`config.mk`:
```
export PLATFORM = ihp-sg13g2
export DESIGN_NAME = regfile_write_arbiter
export DESIGN_NICKNAME = d
export VERILOG_FILES = /design/src/rtl/regfile_pkg.sv /design/src/rtl/rr_arbiter.sv /design/src/rtl/regfile_write_arbiter.sv
export SDC_FILE = /design/constraint.sdc
export NUM_CORES = 1
export LEC_CHECK = 0
export BUFFER_PORTS_ARGS = -buffer_cell sg13g2_buf_2
export CORE_ASPECT_RATIO = 1.2
export CORE_MARGIN = 20
export CORE_UTILIZATION = 50
export CTS_CLUSTER_DIAMETER = 60
export DETAILED_ROUTE_END_ITERATION = 10
export PLACE_DENSITY = 0.82
export SYNTH_ARGS = -nofsm -noshare
export SYNTH_HDL_FRONTEND = slang
export SYNTH_SLANG_ARGS = --single-unit
```
`constraint.sdc`:
```
create_clock -name clk -period 2.9 [get_ports clk]
set_clock_uncertainty 0.1 [all_clocks]
set_input_delay 0.29 -clock clk [delete_from_list [all_inputs] [get_ports clk]]
set_output_delay 0.29 -clock clk [all_outputs]
set_load 0.02 [all_outputs]
```
`src/rtl/regfile_pkg.sv`:
```
// Shared definitions for the register-file write arbiter: FSM state codes,
// default sizes and the round-robin winner search.
package regfile_pkg;

    localparam int DefDataWidth = 8;
    localparam int DefNumRegs   = 16;
    localparam int MaxReq       = 32;

    typedef logic [0:0] state_t;
    localparam state_t StRun   = 1'b0;
    localparam state_t StClear = 1'b1;

    // First set bit of req searching from ptr+1 upward, wrapping modulo num_req; -1 if none.
    function automatic int rr_next(input logic [MaxReq-1:0] req, input int ptr, input int num_req);
        int idx;
        rr_next = -1;
        for (int k = num_req; k >= 1; k--) begin
            idx = (ptr + k) % num_req;
            if (req[idx]) begin
                rr_next = idx;
            end
        end
    endfunction

endpackage

```
`src/rtl/rr_arbiter.sv`:
```
// Combinational round-robin arbiter: one-hot grant to the first requester
// after ptr, suppressed entirely when enable is low.
module rr_arbiter
    import regfile_pkg::*;
#(
    parameter int NumReq     = 4,
    parameter int ReqIdWidth = $clog2(NumReq)
) (
    input  logic [NumReq-1:0]     req,
    input  logic [ReqIdWidth-1:0] ptr,
    input  logic                  enable,
    output logic [NumReq-1:0]     grant,
    output logic [ReqIdWidth-1:0] grant_idx,
    output logic                  any_grant
);

    logic [MaxReq-1:0] req_ext;
    int                winner;

    always_comb begin
        req_ext             = '0;
        req_ext[NumReq-1:0] = req;
        winner              = rr_next(req_ext, int'(ptr), NumReq);
        grant               = '0;
        grant_idx           = '0;
        any_grant           = 1'b0;
        if (enable && (winner >= 0)) begin
            grant[winner] = 1'b1;
            grant_idx     = ReqIdWidth'(winner);
            any_grant     = 1'b1;
        end
    end

endmodule

```
`src/rtl/regfile_write_arbiter.sv`:
```
// Shares one register-file write port among NumReq requesters and sequences
// a zero-fill of registers 1..NumRegs-1 on request.
module regfile_write_arbiter
    import regfile_pkg::*;
#(
    parameter int DataWidth  = DefDataWidth,
    parameter int NumRegs    = DefNumRegs,
    parameter int IndexWidth = $clog2(NumRegs),
    parameter int NumReq     = 4,
    parameter int ReqIdWidth = $clog2(NumReq)
) (
    input  logic                                 clk,
    input  logic                                 rst,
    input  logic [NumReq-1:0]                    reqValid,
    output logic [NumReq-1:0]                    reqReady,
    input  logic [NumReq-1:0][IndexWidth-1:0]    reqAddr,
    input  logic [NumReq-1:0][DataWidth-1:0]     reqData,
    input  logic                                 clearStart,
    output logic                                 clearBusy,
    output logic                                 rfWriteEn,
    output logic [IndexWidth-1:0]                rfWriteAddr,
    output logic [DataWidth-1:0]                 rfWriteData,
    output logic [ReqIdWidth-1:0]                grantId,
    output logic                                 droppedR0
);

    localparam logic [IndexWidth:0] LastAddr = (IndexWidth+1)'(NumRegs - 1);

    state_t                  state;
    logic [ReqIdWidth-1:0]   rr_ptr;
    logic [IndexWidth:0]     clr_cnt;
    logic                    arb_en;
    logic [NumReq-1:0]       grant;
    logic [ReqIdWidth-1:0]   win_id;
    logic                    any_grant;
    logic                    win_r0;

    logic                    busy_p1;
    logic                    wr_en_p1;
    logic [IndexWidth-1:0]   wr_addr_p1;
    logic [DataWidth-1:0]    wr_data_p1;
    logic [ReqIdWidth-1:0]   gid_p1;
    logic                    drop_p1;

    // Stage 0: combinational arbitration against the current requests
    assign arb_en = !rst && (state == StRun) && !clearStart;
    assign win_r0 = (reqAddr[win_id] == '0);

    rr_arbiter #(
        .NumReq     (NumReq),
        .ReqIdWidth (ReqIdWidth)
    ) u_arb (
        .req       (reqValid),
        .ptr       (rr_ptr),
        .enable    (arb_en),
        .grant     (grant),
        .grant_idx (win_id),
        .any_grant (any_grant)
    );

    assign reqReady = grant;

    // Stage 1: registered write port, FSM and clear counter
    always_ff @(posedge clk) begin
        if (rst) begin
            state      <= StRun;
            rr_ptr     <= ReqIdWidth'(NumReq - 1);
            clr_cnt    <= '0;
            busy_p1    <= 1'b0;
            wr_en_p1   <= 1'b0;
            wr_addr_p1 <= '0;
            wr_data_p1 <= '0;
            gid_p1     <= '0;
            drop_p1    <= 1'b0;
        end else if (state == StClear) begin
            wr_en_p1   <= 1'b1;
            wr_addr_p1 <= clr_cnt[IndexWidth-1:0];
            wr_data_p1 <= '0;
            drop_p1    <= 1'b0;
            clr_cnt    <= clr_cnt + 1'b1;
            if (clr_cnt == LastAddr) begin
                state   <= StRun;
                busy_p1 <= 1'b0;
            end
        end else if (clearStart) begin
            state    <= StClear;
            busy_p1  <= 1'b1;
            clr_cnt  <= (IndexWidth+1)'(1);
            wr_en_p1 <= 1'b0;
            drop_p1  <= 1'b0;
        end else if (any_grant) begin
            rr_ptr <= win_id;
            gid_p1 <= win_id;
            // Register 0 is hardwired: the request is consumed but never written
            if (win_r0) begin
                wr_en_p1 <= 1'b0;
                drop_p1  <= 1'b1;
            end else begin
                wr_en_p1   <= 1'b1;
                wr_addr_p1 <= reqAddr[win_id];
                wr_data_p1 <= reqData[win_id];
                drop_p1    <= 1'b0;
            end
        end else begin
            wr_en_p1 <= 1'b0;
            drop_p1  <= 1'b0;
        end
    end

    assign clearBusy   = busy_p1;
    assign rfWriteEn   = wr_en_p1;
    assign rfWriteAddr = wr_addr_p1;
    assign rfWriteData = wr_data_p1;
    assign grantId     = gid_p1;
    assign droppedR0   = drop_p1;

endmodule

```
`ihp-sg13g2_excerpts/config.mk`:
```
# Some lines of ihp-sg13g2/config.mk
# The design's config.mk overrides what is set with ?=.
export DONT_USE_CELLS += \
sg13g2_lgcp_1 \
sg13g2_sighold \
sg13g2_slgcp_1 \
sg13g2_dfrbp_2
export MIN_ROUTING_LAYER    ?= Metal2
export MAX_ROUTING_LAYER    ?= Metal5
```
`ihp-sg13g2_excerpts/tech.lef`:
```
# Some lines of ihp-sg13g2/lef/sg13g2_tech.lef
LAYER Metal1
  TYPE ROUTING ;
  DIRECTION HORIZONTAL ;
  PITCH 0.42 ;
  WIDTH 0.16 ;
END Metal1
LAYER Metal2
  TYPE ROUTING ;
  DIRECTION VERTICAL ;
  PITCH 0.48 ;
  WIDTH 0.20 ;
END Metal2
LAYER Metal3
  TYPE ROUTING ;
  DIRECTION HORIZONTAL ;
  PITCH 0.42 ;
  WIDTH 0.20 ;
END Metal3
LAYER Metal4
  TYPE ROUTING ;
  DIRECTION VERTICAL ;
  PITCH 0.48 ;
  WIDTH 0.20 ;
END Metal4
LAYER Metal5
  TYPE ROUTING ;
  DIRECTION HORIZONTAL ;
  PITCH 0.42 ;
  WIDTH 0.20 ;
END Metal5
# Some lines of ihp-sg13g2/lef/sg13g2_stdcell.lef
SITE CoreSite
  CLASS CORE ;
  SIZE 0.48 BY 3.78 ;
END CoreSite
```
`ihp-sg13g2_excerpts/setRC.tcl`:
```
# Some lines of ihp-sg13g2/setRC.tcl
# kohm/um and pF/um, for estimates until the routed wires are extracted.
set_layer_rc -layer Metal2 -resistance 2.53519E-03 -capacitance 1.69121E-04
set_layer_rc -layer Metal3 -resistance 1.54329E-03 -capacitance 1.82832E-04
set_layer_rc -layer Metal4 -resistance 6.31424E-04 -capacitance 1.66454E-04
set_layer_rc -layer Metal5 -resistance 6.84051E-04 -capacitance 8.57431E-05
set_wire_rc -signal -resistance 2.07259E-03 -capacitance 1.73072E-04
set_wire_rc -clock -resistance 2.48603E-03 -capacitance 1.44812E-04
```
`ihp-sg13g2_excerpts/cells.lib`:
```
/* An excerpt, not the whole library; the values are those that the flow read. It holds, for a
   selection of cell families, the type with the most total area after synthesis (run 1). Some cells
   of the worst setup path after synthesis (run 1) are included. Delay tables are given for some
   arcs of that path, cut to the rows and columns near its slews and loads. Where several tables fit
   an arc's edges, the slowest sets its delay; tables that set no delay on this path are left out.
   Other cells, attributes and tables are omitted. */
/* ihp-sg13g2/lib/sg13g2_stdcell_typ_1p20V_25C.lib */
library (sg13g2_stdcell_typ_1p20V_25C) {
  delay_model : table_lookup;
  capacitive_load_unit (1,pf);
  leakage_power_unit : "1pW";
  time_unit : "1ns";
  voltage_unit : "1V";
  nom_temperature : 25;
  nom_voltage : 1.2;
  operating_conditions (sg13g2_stdcell_typ_1p20V_25C) {
    process : 1;
    temperature : 25;
    voltage : 1.2;
  }
  lu_table_template (TIMING_DELAY_7x7ds1) {
    variable_1 : input_net_transition;
    variable_2 : total_output_net_capacitance;
  }
  cell (sg13g2_a21o_1) {
    area : 12.7008;
    cell_leakage_power : 158.296;
    pin (X) {
      direction : "output";
      function : "((A1*A2)+B1)";
      timing () {
        related_pin : "A2";
        timing_sense : positive_unate;
        timing_type : combinational;
        when : "!B1";
        cell_rise (TIMING_DELAY_7x7ds1) {
          index_1 ("0.0186, 0.0966, 0.174");
          index_2 ("0.001, 0.0234, 0.039");
          values ( \
            "0.0846909, 0.155278, 0.199183", \
            "0.117911, 0.188922, 0.232824", \
            "0.142171, 0.214277, 0.258252" \
          );
        }
      }
    }
    pin (A1) {
      direction : "input";
      capacitance : 0.00271758;
    }
    pin (A2) {
      direction : "input";
      capacitance : 0.00280734;
    }
    pin (B1) {
      direction : "input";
      capacitance : 0.00263163;
    }
  }
  cell (sg13g2_a22oi_1) {
    area : 10.8486;
    pin (Y) {
      direction : "output";
      function : "!((A1*A2)+(B1*B2))";
      timing () {
        related_pin : "B2";
        timing_sense : negative_unate;
        timing_type : combinational;
        when : "(A1 * !A2)";
        cell_fall (TIMING_DELAY_7x7ds1) {
          index_1 ("0.174, 0.3294");
          index_2 ("0.001, 0.0234");
          values ( \
            "0.0741788, 0.206527", \
            "0.0935818, 0.263053" \
          );
        }
      }
    }
    pin (A1) {
      direction : "input";
      capacitance : 0.00310361;
    }
    pin (A2) {
      direction : "input";
      capacitance : 0.00309569;
    }
    pin (B1) {
      direction : "input";
      capacitance : 0.00303787;
    }
    pin (B2) {
      direction : "input";
      capacitance : 0.00301539;
    }
  }
  cell (sg13g2_buf_8) {
    area : 23.5872;
    pin (X) {
      direction : "output";
      function : "A";
      timing () {
        related_pin : "A";
        timing_sense : positive_unate;
        timing_type : combinational;
        cell_rise (TIMING_DELAY_7x7ds1) {
          index_1 ("0.0186, 0.0966, 0.174");
          index_2 ("0.001, 0.1872");
          values ( \
            "0.0558704, 0.128711", \
            "0.0936785, 0.167695", \
            "0.118276, 0.194256" \
          );
        }
      }
    }
    pin (A) {
      direction : "input";
      capacitance : 0.00856578;
    }
  }
  cell (sg13g2_dfrbpq_1) {
    area : 48.9888;
    cell_leakage_power : 510.516;
    pin (Q) {
      direction : "output";
      function : "IQ";
    }
    pin (CLK) {
      direction : "input";
      capacitance : 0.00276968;
    }
    pin (D) {
      direction : "input";
      capacitance : 0.00141962;
    }
    pin (RESET_B) {
      direction : "input";
      capacitance : 0.00508666;
    }
    ff (IQ,IQN) {
      clear : "RESET_B'";
      clocked_on : "CLK";
      next_state : "D";
    }
  }
  cell (sg13g2_mux2_1) {
    area : 18.144;
    cell_leakage_power : 246.339;
    pin (X) {
      direction : "output";
      function : "(!S*A0)+(S*A1)";
      timing () {
        related_pin : "S";
        timing_sense : negative_unate;
        timing_type : combinational;
        when : "(A0 * !A1)";
        cell_fall (TIMING_DELAY_7x7ds1) {
          index_1 ("0.0186, 0.0966");
          index_2 ("0.001, 0.0234, 0.039");
          values ( \
            "0.138607, 0.204684, 0.240811", \
            "0.171992, 0.237997, 0.274246" \
          );
        }
      }
    }
    pin (A0) {
      direction : "input";
      capacitance : 0.00278055;
    }
    pin (A1) {
      direction : "input";
      capacitance : 0.00288461;
    }
    pin (S) {
      direction : "input";
      capacitance : 0.00505031;
    }
  }
  cell (sg13g2_nor2_1) {
    area : 7.2576;
    cell_leakage_power : 82.9235;
    pin (Y) {
      direction : "output";
      function : "!(A+B)";
    }
    pin (A) {
      direction : "input";
      capacitance : 0.00304068;
    }
    pin (B) {
      direction : "input";
      capacitance : 0.00291906;
    }
  }
  cell (sg13g2_nor4_1) {
    area : 10.8864;
    pin (Y) {
      direction : "output";
      function : "!(A+B+C+D)";
      timing () {
        related_pin : "B";
        timing_sense : negative_unate;
        timing_type : combinational;
        cell_rise (TIMING_DELAY_7x7ds1) {
          index_1 ("0.0186, 0.0966");
          index_2 ("0.001, 0.0234");
          values ( \
            "0.110973, 0.377816", \
            "0.136035, 0.404107" \
          );
        }
      }
    }
    pin (A) {
      direction : "input";
      capacitance : 0.00298675;
    }
    pin (B) {
      direction : "input";
      capacitance : 0.003003;
    }
    pin (C) {
      direction : "input";
      capacitance : 0.00297233;
    }
    pin (D) {
      direction : "input";
      capacitance : 0.00283259;
    }
  }
  cell (sg13g2_o21ai_1) {
    area : 9.072;
    pin (Y) {
      direction : "output";
      function : "!((A1+A2)*B1)";
      timing () {
        related_pin : "A1";
        timing_sense : negative_unate;
        timing_type : combinational;
        cell_rise (TIMING_DELAY_7x7ds1) {
          index_1 ("0.0186, 0.0966");
          index_2 ("0.001, 0.0234, 0.039");
          values ( \
            "0.0668415, 0.223627, 0.330984", \
            "0.0953483, 0.256032, 0.363672" \
          );
        }
      }
    }
    pin (A1) {
      direction : "input";
      capacitance : 0.00337155;
    }
    pin (A2) {
      direction : "input";
      capacitance : 0.0033406;
    }
    pin (B1) {
      direction : "input";
      capacitance : 0.00320963;
    }
  }
}
```
### Cells and area after synthesis (run 1), for the excerpt's cell types

Cells by type:

| library cell | number | total area (sq um) |
|---|---|---|
| dfrbpq_1 | 25 | 1224.7 |
| mux2_1 | 33 | 598.8 |
| a21o_1 | 12 | 152.4 |
| nor2_1 | 18 | 130.6 |
| o21ai_1 | 11 | 99.8 |
| a22oi_1 | 7 | 75.9 |
| buf_8 | 2 | 47.2 |
| nor4_1 | 3 | 32.7 |
| types not in the excerpt (21) | 78 | 789.3 |
| all cells | 189 | 3151.3 |

### Cell delays on the worst setup path before layout (run 1)

Ideal clock, no wire load.

| start of the path | value |
|---|---|
| kind | input -> register |
| input arrival | 0.2900 ns |

Arc by arc:

| library cell | pins | edge in and out | input transition (ns) | fanout | load (pF) | cell delay (ns) |
|---|---|---|---|---|---|---|
| o21ai_1 | A1->Y | fall->rise | 0.0000 | 2 | 0.0082 | 0.1104 |
| nor3_2 | C->Y | rise->fall | 0.1157 | 7 | 0.0215 | 0.0837 |
| nor4_1 | B->Y | fall->rise | 0.0588 | 5 | 0.0149 | 0.2899 |
| a22oi_1 | B2->Y | rise->fall | 0.3067 | 2 | 0.0055 | 0.1238 |
| a22oi_1 | A2->Y | fall->rise | 0.1122 | 2 | 0.0054 | 0.1222 |
| a21o_1 | A2->X | rise->rise | 0.0920 | 1 | 0.0087 | 0.1404 |
| buf_8 | A->X | rise->rise | 0.0514 | 4 | 0.0326 | 0.0842 |
| buf_16 | A->X | rise->rise | 0.0310 | 10 | 0.0394 | 0.0696 |
| mux2_1 | S->X | rise->fall | 0.0243 | 1 | 0.0014 | 0.1423 |

| end of the path | value |
|---|---|
| arrival | 1.4566 ns |
| required time | 2.6783 ns |
| setup slack | 1.2217 ns |

==> flow_summary.yaml, run 1 <==
floorplanning:
  placeableCoreArea_sq_mm: 0.00599
  ios: 76
  initial_core_util_pct: 52.6
  die_x_um: 112
  num_rows: 22
  dieArea_sq_mm: 0.0143
  die_h_um: 127
  tap_cells: 0
power_and_ir_drop:
  switching_share_pct: 20.3
  p_comb_share_pct: 19.7
  power.density_mw_per_mm2: 199
  seq_power_share_pct: 62.6
  ir_drop_uv: 2110
  clkPwrFrac_pct: 17.7
  leakage_nw: 148
  switching_power_mw: 0.162
  intPower_mw: 0.637
logic_synthesis:
  syn_avg_cell_area_sq_um: 16.7
  synth_area_leaders: "dfrbpq_1 (39%), mux2_1 (19%), a21o_1 (4.8%)"
  syn_area_sq_mm: 0.00315
  yosysWarningCount: 1
  synth_top_cell_by_area: "dfrbpq_1"
  yosysSeqAreaShare_pct: 38.9
  yosysMostFrequentCell: "mux2_1"
  ys_types: 29
  ys_ff_latch: 25
  synthFlopType: "dfrbpq_1"
  synth.top_cells.by_count: "mux2_1 (33), dfrbpq_1 (25), nor2_1 (18)"
  synthDominantCellAreaShare_pct: 38.9
  synthesis.instances: 189
timing:
  rsz0062_at_grt: "false"
  drv_fanout: 0
  worstMarginPinSlew_ns: 0.412
  slew_headroom_pct: 83.5
  max_freq_ghz: 0.504
  fin_crit_ns: 1.98
  setup_violations: 0
  slew_viol_final: 0
  setup_tns_ns: 0
  fin_crit_sh_pct: 68.4
  hold_viol: 0
drt:
  wl_per_cell_um: 24.2
  drtIter0Drc: 56
  wirelength_mm: 7.14
  vias_per_cell: 5.51
  drcViolationCount: 0
  firstDrtPassIters: 4
  postRouteAntennaNets: 0
  num_vias: 1626
critical_path:
  worst_setup_path_start_kind: "flip-flop"
  worstPathArrival_ns: 1.95
  setup.worst_path.end_class: "flip-flop"
  cp_max_fo: 8
  crit_family: "compound AO/OA/AOI/OAI gates"
  path_cells: "nor2b_2 -> nor3_1 -> o21ai_1 -> nand3b_1 -> a22oi_1 -> a21o_1 -> buf_1 -> mux2_1"
  crit_required_ns: 2.87
  cpPeakStageDelay_ns: 0.28
  worst-path-buf-inv: 1
  timing.setup.critical_path_class: "reg -> reg"
  critical-path-slowest-cell: "o21ai_1"
clock_network:
  clockBufferDepth: 2
  cts_setup_buffers: 0
  ctsResizeCount: 0
  cts_sinks: 25
  root_buffer: "buf_4"
  htreeDepth: 2
  cts.reportedPaths.clkPinSlew_ns: 0.05
  tritoncts: "built"
  cts_made_buffers: 5
  clock_latency_ns: 0.19
  cts_hold_buffers: 0
global_route:
  gr-total-overflow: 0
  grt_pass1_vias: 1640
  grt_max_degree: 9
  antenna_found_initial: 0
  grt_pass1_wl_mm: 10.7
  grtUsageTotal_pct: 6.90
hold_path:
  hold_path_class: "reg -> reg"
cells_and_area:
  drive_gt1_share_pct: 28.8
  finalNonFillerCells: 295
  layout.nets: 349
  antenna_cells: 0
  area_delta_synth_final_pct: 27.5
placed_design:
  finalWeightedCongestion: 0.554
  dp.cells: 287
  hpwl_mm: 6.12
  portBuffers: 75
flow_run:
  maxCapViolCount: 0
status:
  status: "completed"
## power groups by stage
stage	Clock [mW]	Sequential (mW)	Combinational [mW]
after floorplan	0	0.513	0.0964
after global placement	0	0.505	0.155
after detailed placement	0	0.506	0.157
after CTS	0.150	0.500	0.158
after global routing	0.163	0.501	0.171
final	0.141	0.500	0.158
## final timing paths
kind                                 start        endpoint  slack, ns  cells past startpoint
worst min-delay path            grantId[1]      grantId[1]       0.20                      2
worst max register to register   rr_ptr[0]  rfWriteData[7]       0.92                      8
worst max-delay path             rr_ptr[0]  rfWriteData[7]       0.92                      8
worst min register to register  grantId[1]      grantId[1]       0.20                      2
## flip-flops by register name, summed over array words and instances (netlist names)
name	flops
rfWriteAddr	4
grantId	2
rfWriteData	8
clr_cnt	5
rr_ptr	2
clearBusy	1
droppedR0	1
state	1
rfWriteEn	1
## layer usage
| layer | vias up | GRT usage, % | routed length, um |
|---|---|---|---|
| Metal1 | 880 | - | - |
| Metal4 | 0 | 0 | 235 |
| Metal5 | - | 0 | 0 |
| Metal2 | 703 | 19.5 | 4130 |
| Metal3 | 43 | 9.44 | 2770 |
## kinds of logic (layout without fill, tap and decap cells)
| family | after synthesis | after routing | share of synthesized area, % |
|---|---|---|---|
| AO/OA/AOI/OAI | 38 | 38 | 12.9 |
| buffers and inverters | 18 | 100 | 5.87 |
| flip-flops | 25 | 25 | 38.9 |
| multiplexers | 33 | 33 | 19.0 |
| other | 1 | 25 | 0.230 |
| AND/OR/NAND/NOR | 74 | 74 | 23.1 |
## worst reg2reg max path, stage delays in order (launching register included)
cell	delay, ns
dfrbpq_1	0.24
nor2b_2	0.07
nor3_1	0.23
o21ai_1	0.28
nand3b_1	0.18
a22oi_1	0.13
a21o_1	0.23
buf_1	0.20
mux2_1	0.20
## placed cells by master, fill, tap and decap left out
cell type and instances:
nor4_2 2, a21o_1 12, or3_1 1, dfrbpq_1 25, and2_1 13, nor2b_2 2
a22oi_1 7, buf_4 5, buf_2 75, nor3_1 4, inv_1 12, or2_1 2
nand4_1 1, nand3_1 5, mux2_1 33, nor2_1 18, buf_1 8, nor2b_1 3
a21oi_1 7, nand2_1 4, tiehi 25, or4_1 2, nand3b_1 5, nand2b_1 3
o21ai_1 11, a221oi_1 1, nor4_1 3, nor3_2 1, and3_1 5
## through the flow
stage | area (sq um) | hold slack [ns] | util (%) | total power [mW] | worst slack [ns]
floorplan | 3330 | 0.185 | - | 0.610 | 1.22
global placement | 3930 | 0.182 | 65.6 | 0.660 | 0.812
detailed placement | 3930 | 0.185 | 65.6 | 0.664 | 0.745
CTS | 4020 | 0.203 | 67.1 | 0.808 | 0.899
global route | 4020 | 0.199 | 67.1 | 0.834 | 0.737
finish | 4020 | 0.198 | 67.1 | 0.799 | 0.918
## area by class of cell
class                      instances  area (sq um)
clock inverter                     3          16.3
fill                             299          1970
multi-input combinational        145          1730
tie                               25           181
timing repair buffer              83           738
sequential                        25          1220
clock buffer                       5          72.6
inverter                           9          49.0
Power figures use the tool's default switching activity.
==> run 2: changes to the inputs <==
- clock period: 2.9 -> 1.9 ns (I/O delays scaled with it)
==> run 2 against run 1 <==
Design area is 0.95% higher. Sequential share of layout area shrank 0.29 points. Register-to-register slack worse by 0.75 ns. Combinational power up 55%. Wire length is 2.3% higher. Clock-buffer cell count unchanged. Final cell count grew 1.4%. Hold slack worse by 0.087 ns. Sequential cell count stayed put. Maximum frequency grew 14%. Total power is 54% higher. Critical path type unchanged.
==> flow_summary.yaml, run 2 (synthesis results as in run 1) <==
hold_path:
  min_path_cells: 3
  hold_path_class: "in -> reg"
clock_network:
  ctsResizeCount: 0
  tritoncts: "built"
  cts.reportedPaths.clkPinSlew_ns: 0.05
  cts_hold_buffers: 0
  clockBufferDepth: 2
  cts_made_buffers: 5
  root_buffer: "buf_4"
  cts_sinks: 25
  cts_setup_buffers: 0
  clock_latency_ns: 0.19
  htreeDepth: 2
drt:
  num_vias: 1686
  firstDrtPassIters: 4
  vias_per_cell: 5.64
  drcViolationCount: 0
  wl_per_cell_um: 24.4
  wirelength_mm: 7.30
  postRouteAntennaNets: 0
  drtIter0Drc: 119
global_route:
  grtUsageTotal_pct: 7.11
  gr-total-overflow: 0
  grt_max_degree: 9
  grt_pass1_vias: 1658
  grt_pass1_wl_mm: 10.9
  antenna_found_initial: 0
floorplanning:
  tap_cells: 0
  num_rows: 22
  die_x_um: 112
  dieArea_sq_mm: 0.0143
  ios: 76
  initial_core_util_pct: 52.6
  die_h_um: 127
  placeableCoreArea_sq_mm: 0.00599
timing:
  fin_crit_ns: 1.74
  setup_violations: 0
  fin_crit_sh_pct: 91.4
  slew_headroom_pct: 88.4
  hold_viol: 0
  slew_viol_final: 0
  rsz0062_at_grt: "false"
  drv_fanout: 0
  max_freq_ghz: 0.576
  setup_tns_ns: 0
  worstMarginPinSlew_ns: 0.290
placed_design:
  portBuffers: 75
  hpwl_mm: 6.21
  finalWeightedCongestion: 0.554
cells_and_area:
  largest_reg_flops: 8
  post-route-util_pct: 67.7
  final_common_cell: "buf_2"
  final_cell_mix: "buf_2 (76), mux2_1 (33), dfrbpq_1 (25), tiehi (25), nor2_1 (18)"
  area_delta_synth_final_pct: 28.7
  antenna_cells: 0
  layout.nets: 353
  fillers: 309
  drive_gt1_share_pct: 29.1
critical_path:
  worst_setup_path_start_kind: "flip-flop"
  crit_required_ns: 1.88
  worstPathArrival_ns: 1.72
  rr_worst_depth: 8
  timing.setup.critical_path_class: "reg -> reg"
  setup.worst_path.end_class: "flip-flop"
  cp_max_fo: 6
power_and_ir_drop:
  power.density_mw_per_mm2: 303
  leakage_nw: 142
  ir_drop_uv: 3800
status:
  status: "completed"
flow_run:
  maxCapViolCount: 0
==> run 2: area by class of cell <==
class                      count  area [sq um]  area share (%)
inverter                       9          49.0            1.21
clock inverter                 3          16.3           0.403
sequential                    25          1220            30.2
multi-input combinational    145          1730            42.8
clock buffer                   5          72.6            1.79
tie                           25           181            4.47
timing repair buffer          87           777            19.1
==> run 2: worst paths after layout <==
check             start              to  slack, ns
min          clearStart       clearBusy       0.11
max reg2reg   rr_ptr[0]  rfWriteData[2]       0.16
min reg2reg  grantId[1]      grantId[1]       0.20
max           rr_ptr[0]  rfWriteData[2]       0.16
==> run 2: critical path, cell delays in order (launching register included) <==
cell and delay [ns]:
dfrbpq_1 0.24, nor2b_2 0.06, nor3_1 0.22, o21ai_1 0.19, nand3b_1 0.18, a22oi_1 0.14
a21o_1 0.18, buf_4 0.14, mux2_1 0.16
==> run 2: power breakdown <==
part	switching (mW)	total, mW	internal (mW)
Sequential	0.0147	0.762	0.747
Combinational	0.120	0.245	0.125
Clock	0.118	0.221	0.102
Total	0.253	1.23	0.975
==> run 2: metal layers <==
| layer | vias up | global-route usage [%] | wire length [um] |
|---|---|---|---|
| Metal4 | 0 | 0 | 323 |
| Metal1 | 887 | - | - |
| Metal2 | 739 | 20.5 | 4260 |
| Metal3 | 60 | 9.42 | 2720 |
| Metal5 | - | 0 | 0 |
==> run 2: stage by stage <==
stage	total power [mW]	hold slack [ns]	setup WS, ns	std cells	area, sq um
floorplan	0.931	0.185	0.322	213	3330
global placement	1.01	0.184	0.0585	291	3970
detailed placement	1.02	0.190	0.0387	291	3970
CTS	1.23	0.107	0.201	299	4060
global route	1.28	0.117	0.0533	299	4060
finish	1.23	0.111	0.164	299	4060
==> run 3: changes to the inputs <==
- RECOVER_POWER: not set -> 100
- SETUP_SLACK_MARGIN: not set -> 0.4
- SLEW_MARGIN: not set -> 20
==> run 3 against run 2 <==
Setup slack improved by 0.087 ns. Critical path type unchanged. Clock-buffer cell count stayed put. Non-clock buffer count grew 25. Design area is 4.5% higher.
==> flow_summary.yaml, run 3 (synthesis results as in run 1) <==
global_route:
  grt_max_degree: 9
  grt_pass1_wl_mm: 11.5
  antenna_found_initial: 0
  grt_pass1_vias: 1741
  grtUsageTotal_pct: 7.40
  gr-total-overflow: 0
timing:
  hold_viol: 0
  rsz0062_at_grt: "true"
  max_freq_ghz: 0.607
  fin_crit_ns: 1.65
  drv_fanout: 0
  setup_tns_ns: 0
  setup_ws_ns: 0.252
  fin_crit_sh_pct: 86.8
  setup_violations: 0
  slew_headroom_pct: 88.0
  worstMarginPinSlew_ns: 0.300
  slew_viol_final: 0
hold_path:
  hold_path_class: "in -> reg"
  hold_start: "clearStart"
cells_and_area:
  largest_reg_flops: 8
  register_area_sq_mm: 0.00123
  fillers: 299
  area_delta_synth_final_pct: 34.5
  layout.nets: 378
  antenna_cells: 0
  final_cell_mix: "buf_2 (61), buf_1 (49), mux2_1 (33), tiehi (25), dfrbpq_1 (23)"
  final_common_cell: "buf_2"
  multi_input_area_sq_mm: 0.00174
  drive_gt1_share_pct: 23.8
placed_design:
  finalWeightedCongestion: 0.544
  hpwl_mm: 6.16
  post-place-ws_ns: 0.0795
  portBuffers: 75
drt:
  wirelength_mm: 7.64
  wl_per_cell_um: 23.6
  metal4WireLength_um: 142
  drcViolationCount: 0
  drtIter0Drc: 119
  metal2Wirelength_mm: 4.69
  vias_per_cell: 5.41
  maxUsedRoutingLayer: "Metal5"
  postRouteAntennaNets: 0
  num_vias: 1752
  firstDrtPassIters: 4
  wl_metal3_mm: 2.80
floorplanning:
  tap_cells: 0
  die_x_um: 112
  dieArea_sq_mm: 0.0143
  initial_core_util_pct: 52.6
  placeableCoreArea_sq_mm: 0.00599
  die_h_um: 127
  ios: 76
  num_rows: 22
critical_path:
  crit_end: "rfWriteData[5]"
  ff2ff_setup_slack_ns: 0.25
  timing.setup.critical_path_class: "reg -> reg"
  worstReg2RegStart: "rr_ptr[0]"
  cp-startpoint: "rr_ptr[0]"
  rr_worst_depth: 10
  worst_setup_path_start_kind: "flip-flop"
  crit_required_ns: 1.88
  worstPathArrival_ns: 1.63
  setup.worst_path.end_class: "flip-flop"
  r2r-end: "rfWriteData[5]"
  cp_max_fo: 6
clock_network:
  clock_latency_ns: 0.20
  cts_sinks: 25
  root_buffer: "buf_4"
  clockBufferDepth: 2
  cts_made_buffers: 5
  cts.reportedPaths.clkPinSlew_ns: 0.05
  cts_hold_buffers: 0
  htreeDepth: 2
  tritoncts: "built"
flow_run:
  maxCapViolCount: 0
power_and_ir_drop:
  leakage_nw: 133
  power.density_mw_per_mm2: 295
  ir_drop_uv: 8350
status:
  status: "completed"
run 3: cell count changes in the layout (fill, tap and decap cells not counted), sizes merged:
cell,before,now
buf,92,117
run 3: critical path: stages, from the launching register on:
cell,delay [ns]
dfrbpq_2,0.22
nor2b_2,0.05
buf_1,0.07
nor3_1,0.26
buf_2,0.18
o21ai_1,0.06
nand3b_1,0.08
a22oi_1,0.10
a21o_2,0.19
buf_8,0.10
mux2_1,0.13
run 3: how the worst min path moves through the flow:
stage / cells after the start / endpoint
floorplan: 2 / clr_cnt[4]
global placement: 2 / grantId[1]
detailed placement: 2 / grantId[1]
CTS: 3 / clearBusy
global route: 3 / clearBusy
finish: 3 / clearBusy
run 3: where the power goes:
group	switching, mW	total (mW)	internal, mW
clock network	0.123	0.226	0.102
logic	0.127	0.262	0.135
registers	0.0147	0.763	0.749
total	0.265	1.25	0.985
run 3: layout make-up:
cell class              instances  share of cell area (%)
multi-input cells             145                    41.1
flip-flops and latches         25                    29.0
tie cells                      25                    4.28
repair buffers                112                    22.3
clock buffers                   5                    1.71
inverters                       9                    1.16
clock inverters                 3                   0.385
run 3: metrics by stage:
step	instance area, sq um	hold slack, ns	instances	power (mW)	util (%)
2_1_floorplan	3340	0.185	213	0.932	-
3_3_place_gp	3990	0.184	292	1.01	66.7
3_5_place_dp	3990	0.182	292	1.02	66.7
4_1_cts	4260	0.116	319	1.26	71.2
5_1_grt	4240	0.120	324	1.30	70.8
6_report	4240	0.106	324	1.25	70.8
run 3: routing by layer:
layer	track usage, %	vias up
Metal4	0	3
Metal1	-	936
Metal2	21.5	764
Metal3	9.70	49
Metal5	0	-
run 3: what timing repair did:
item | CTS | global route
pin swaps | 13 | 8
setup endpoints to repair | 16 | 16
setup buffers | 19 | 5
gates resized for setup | 9 | 0
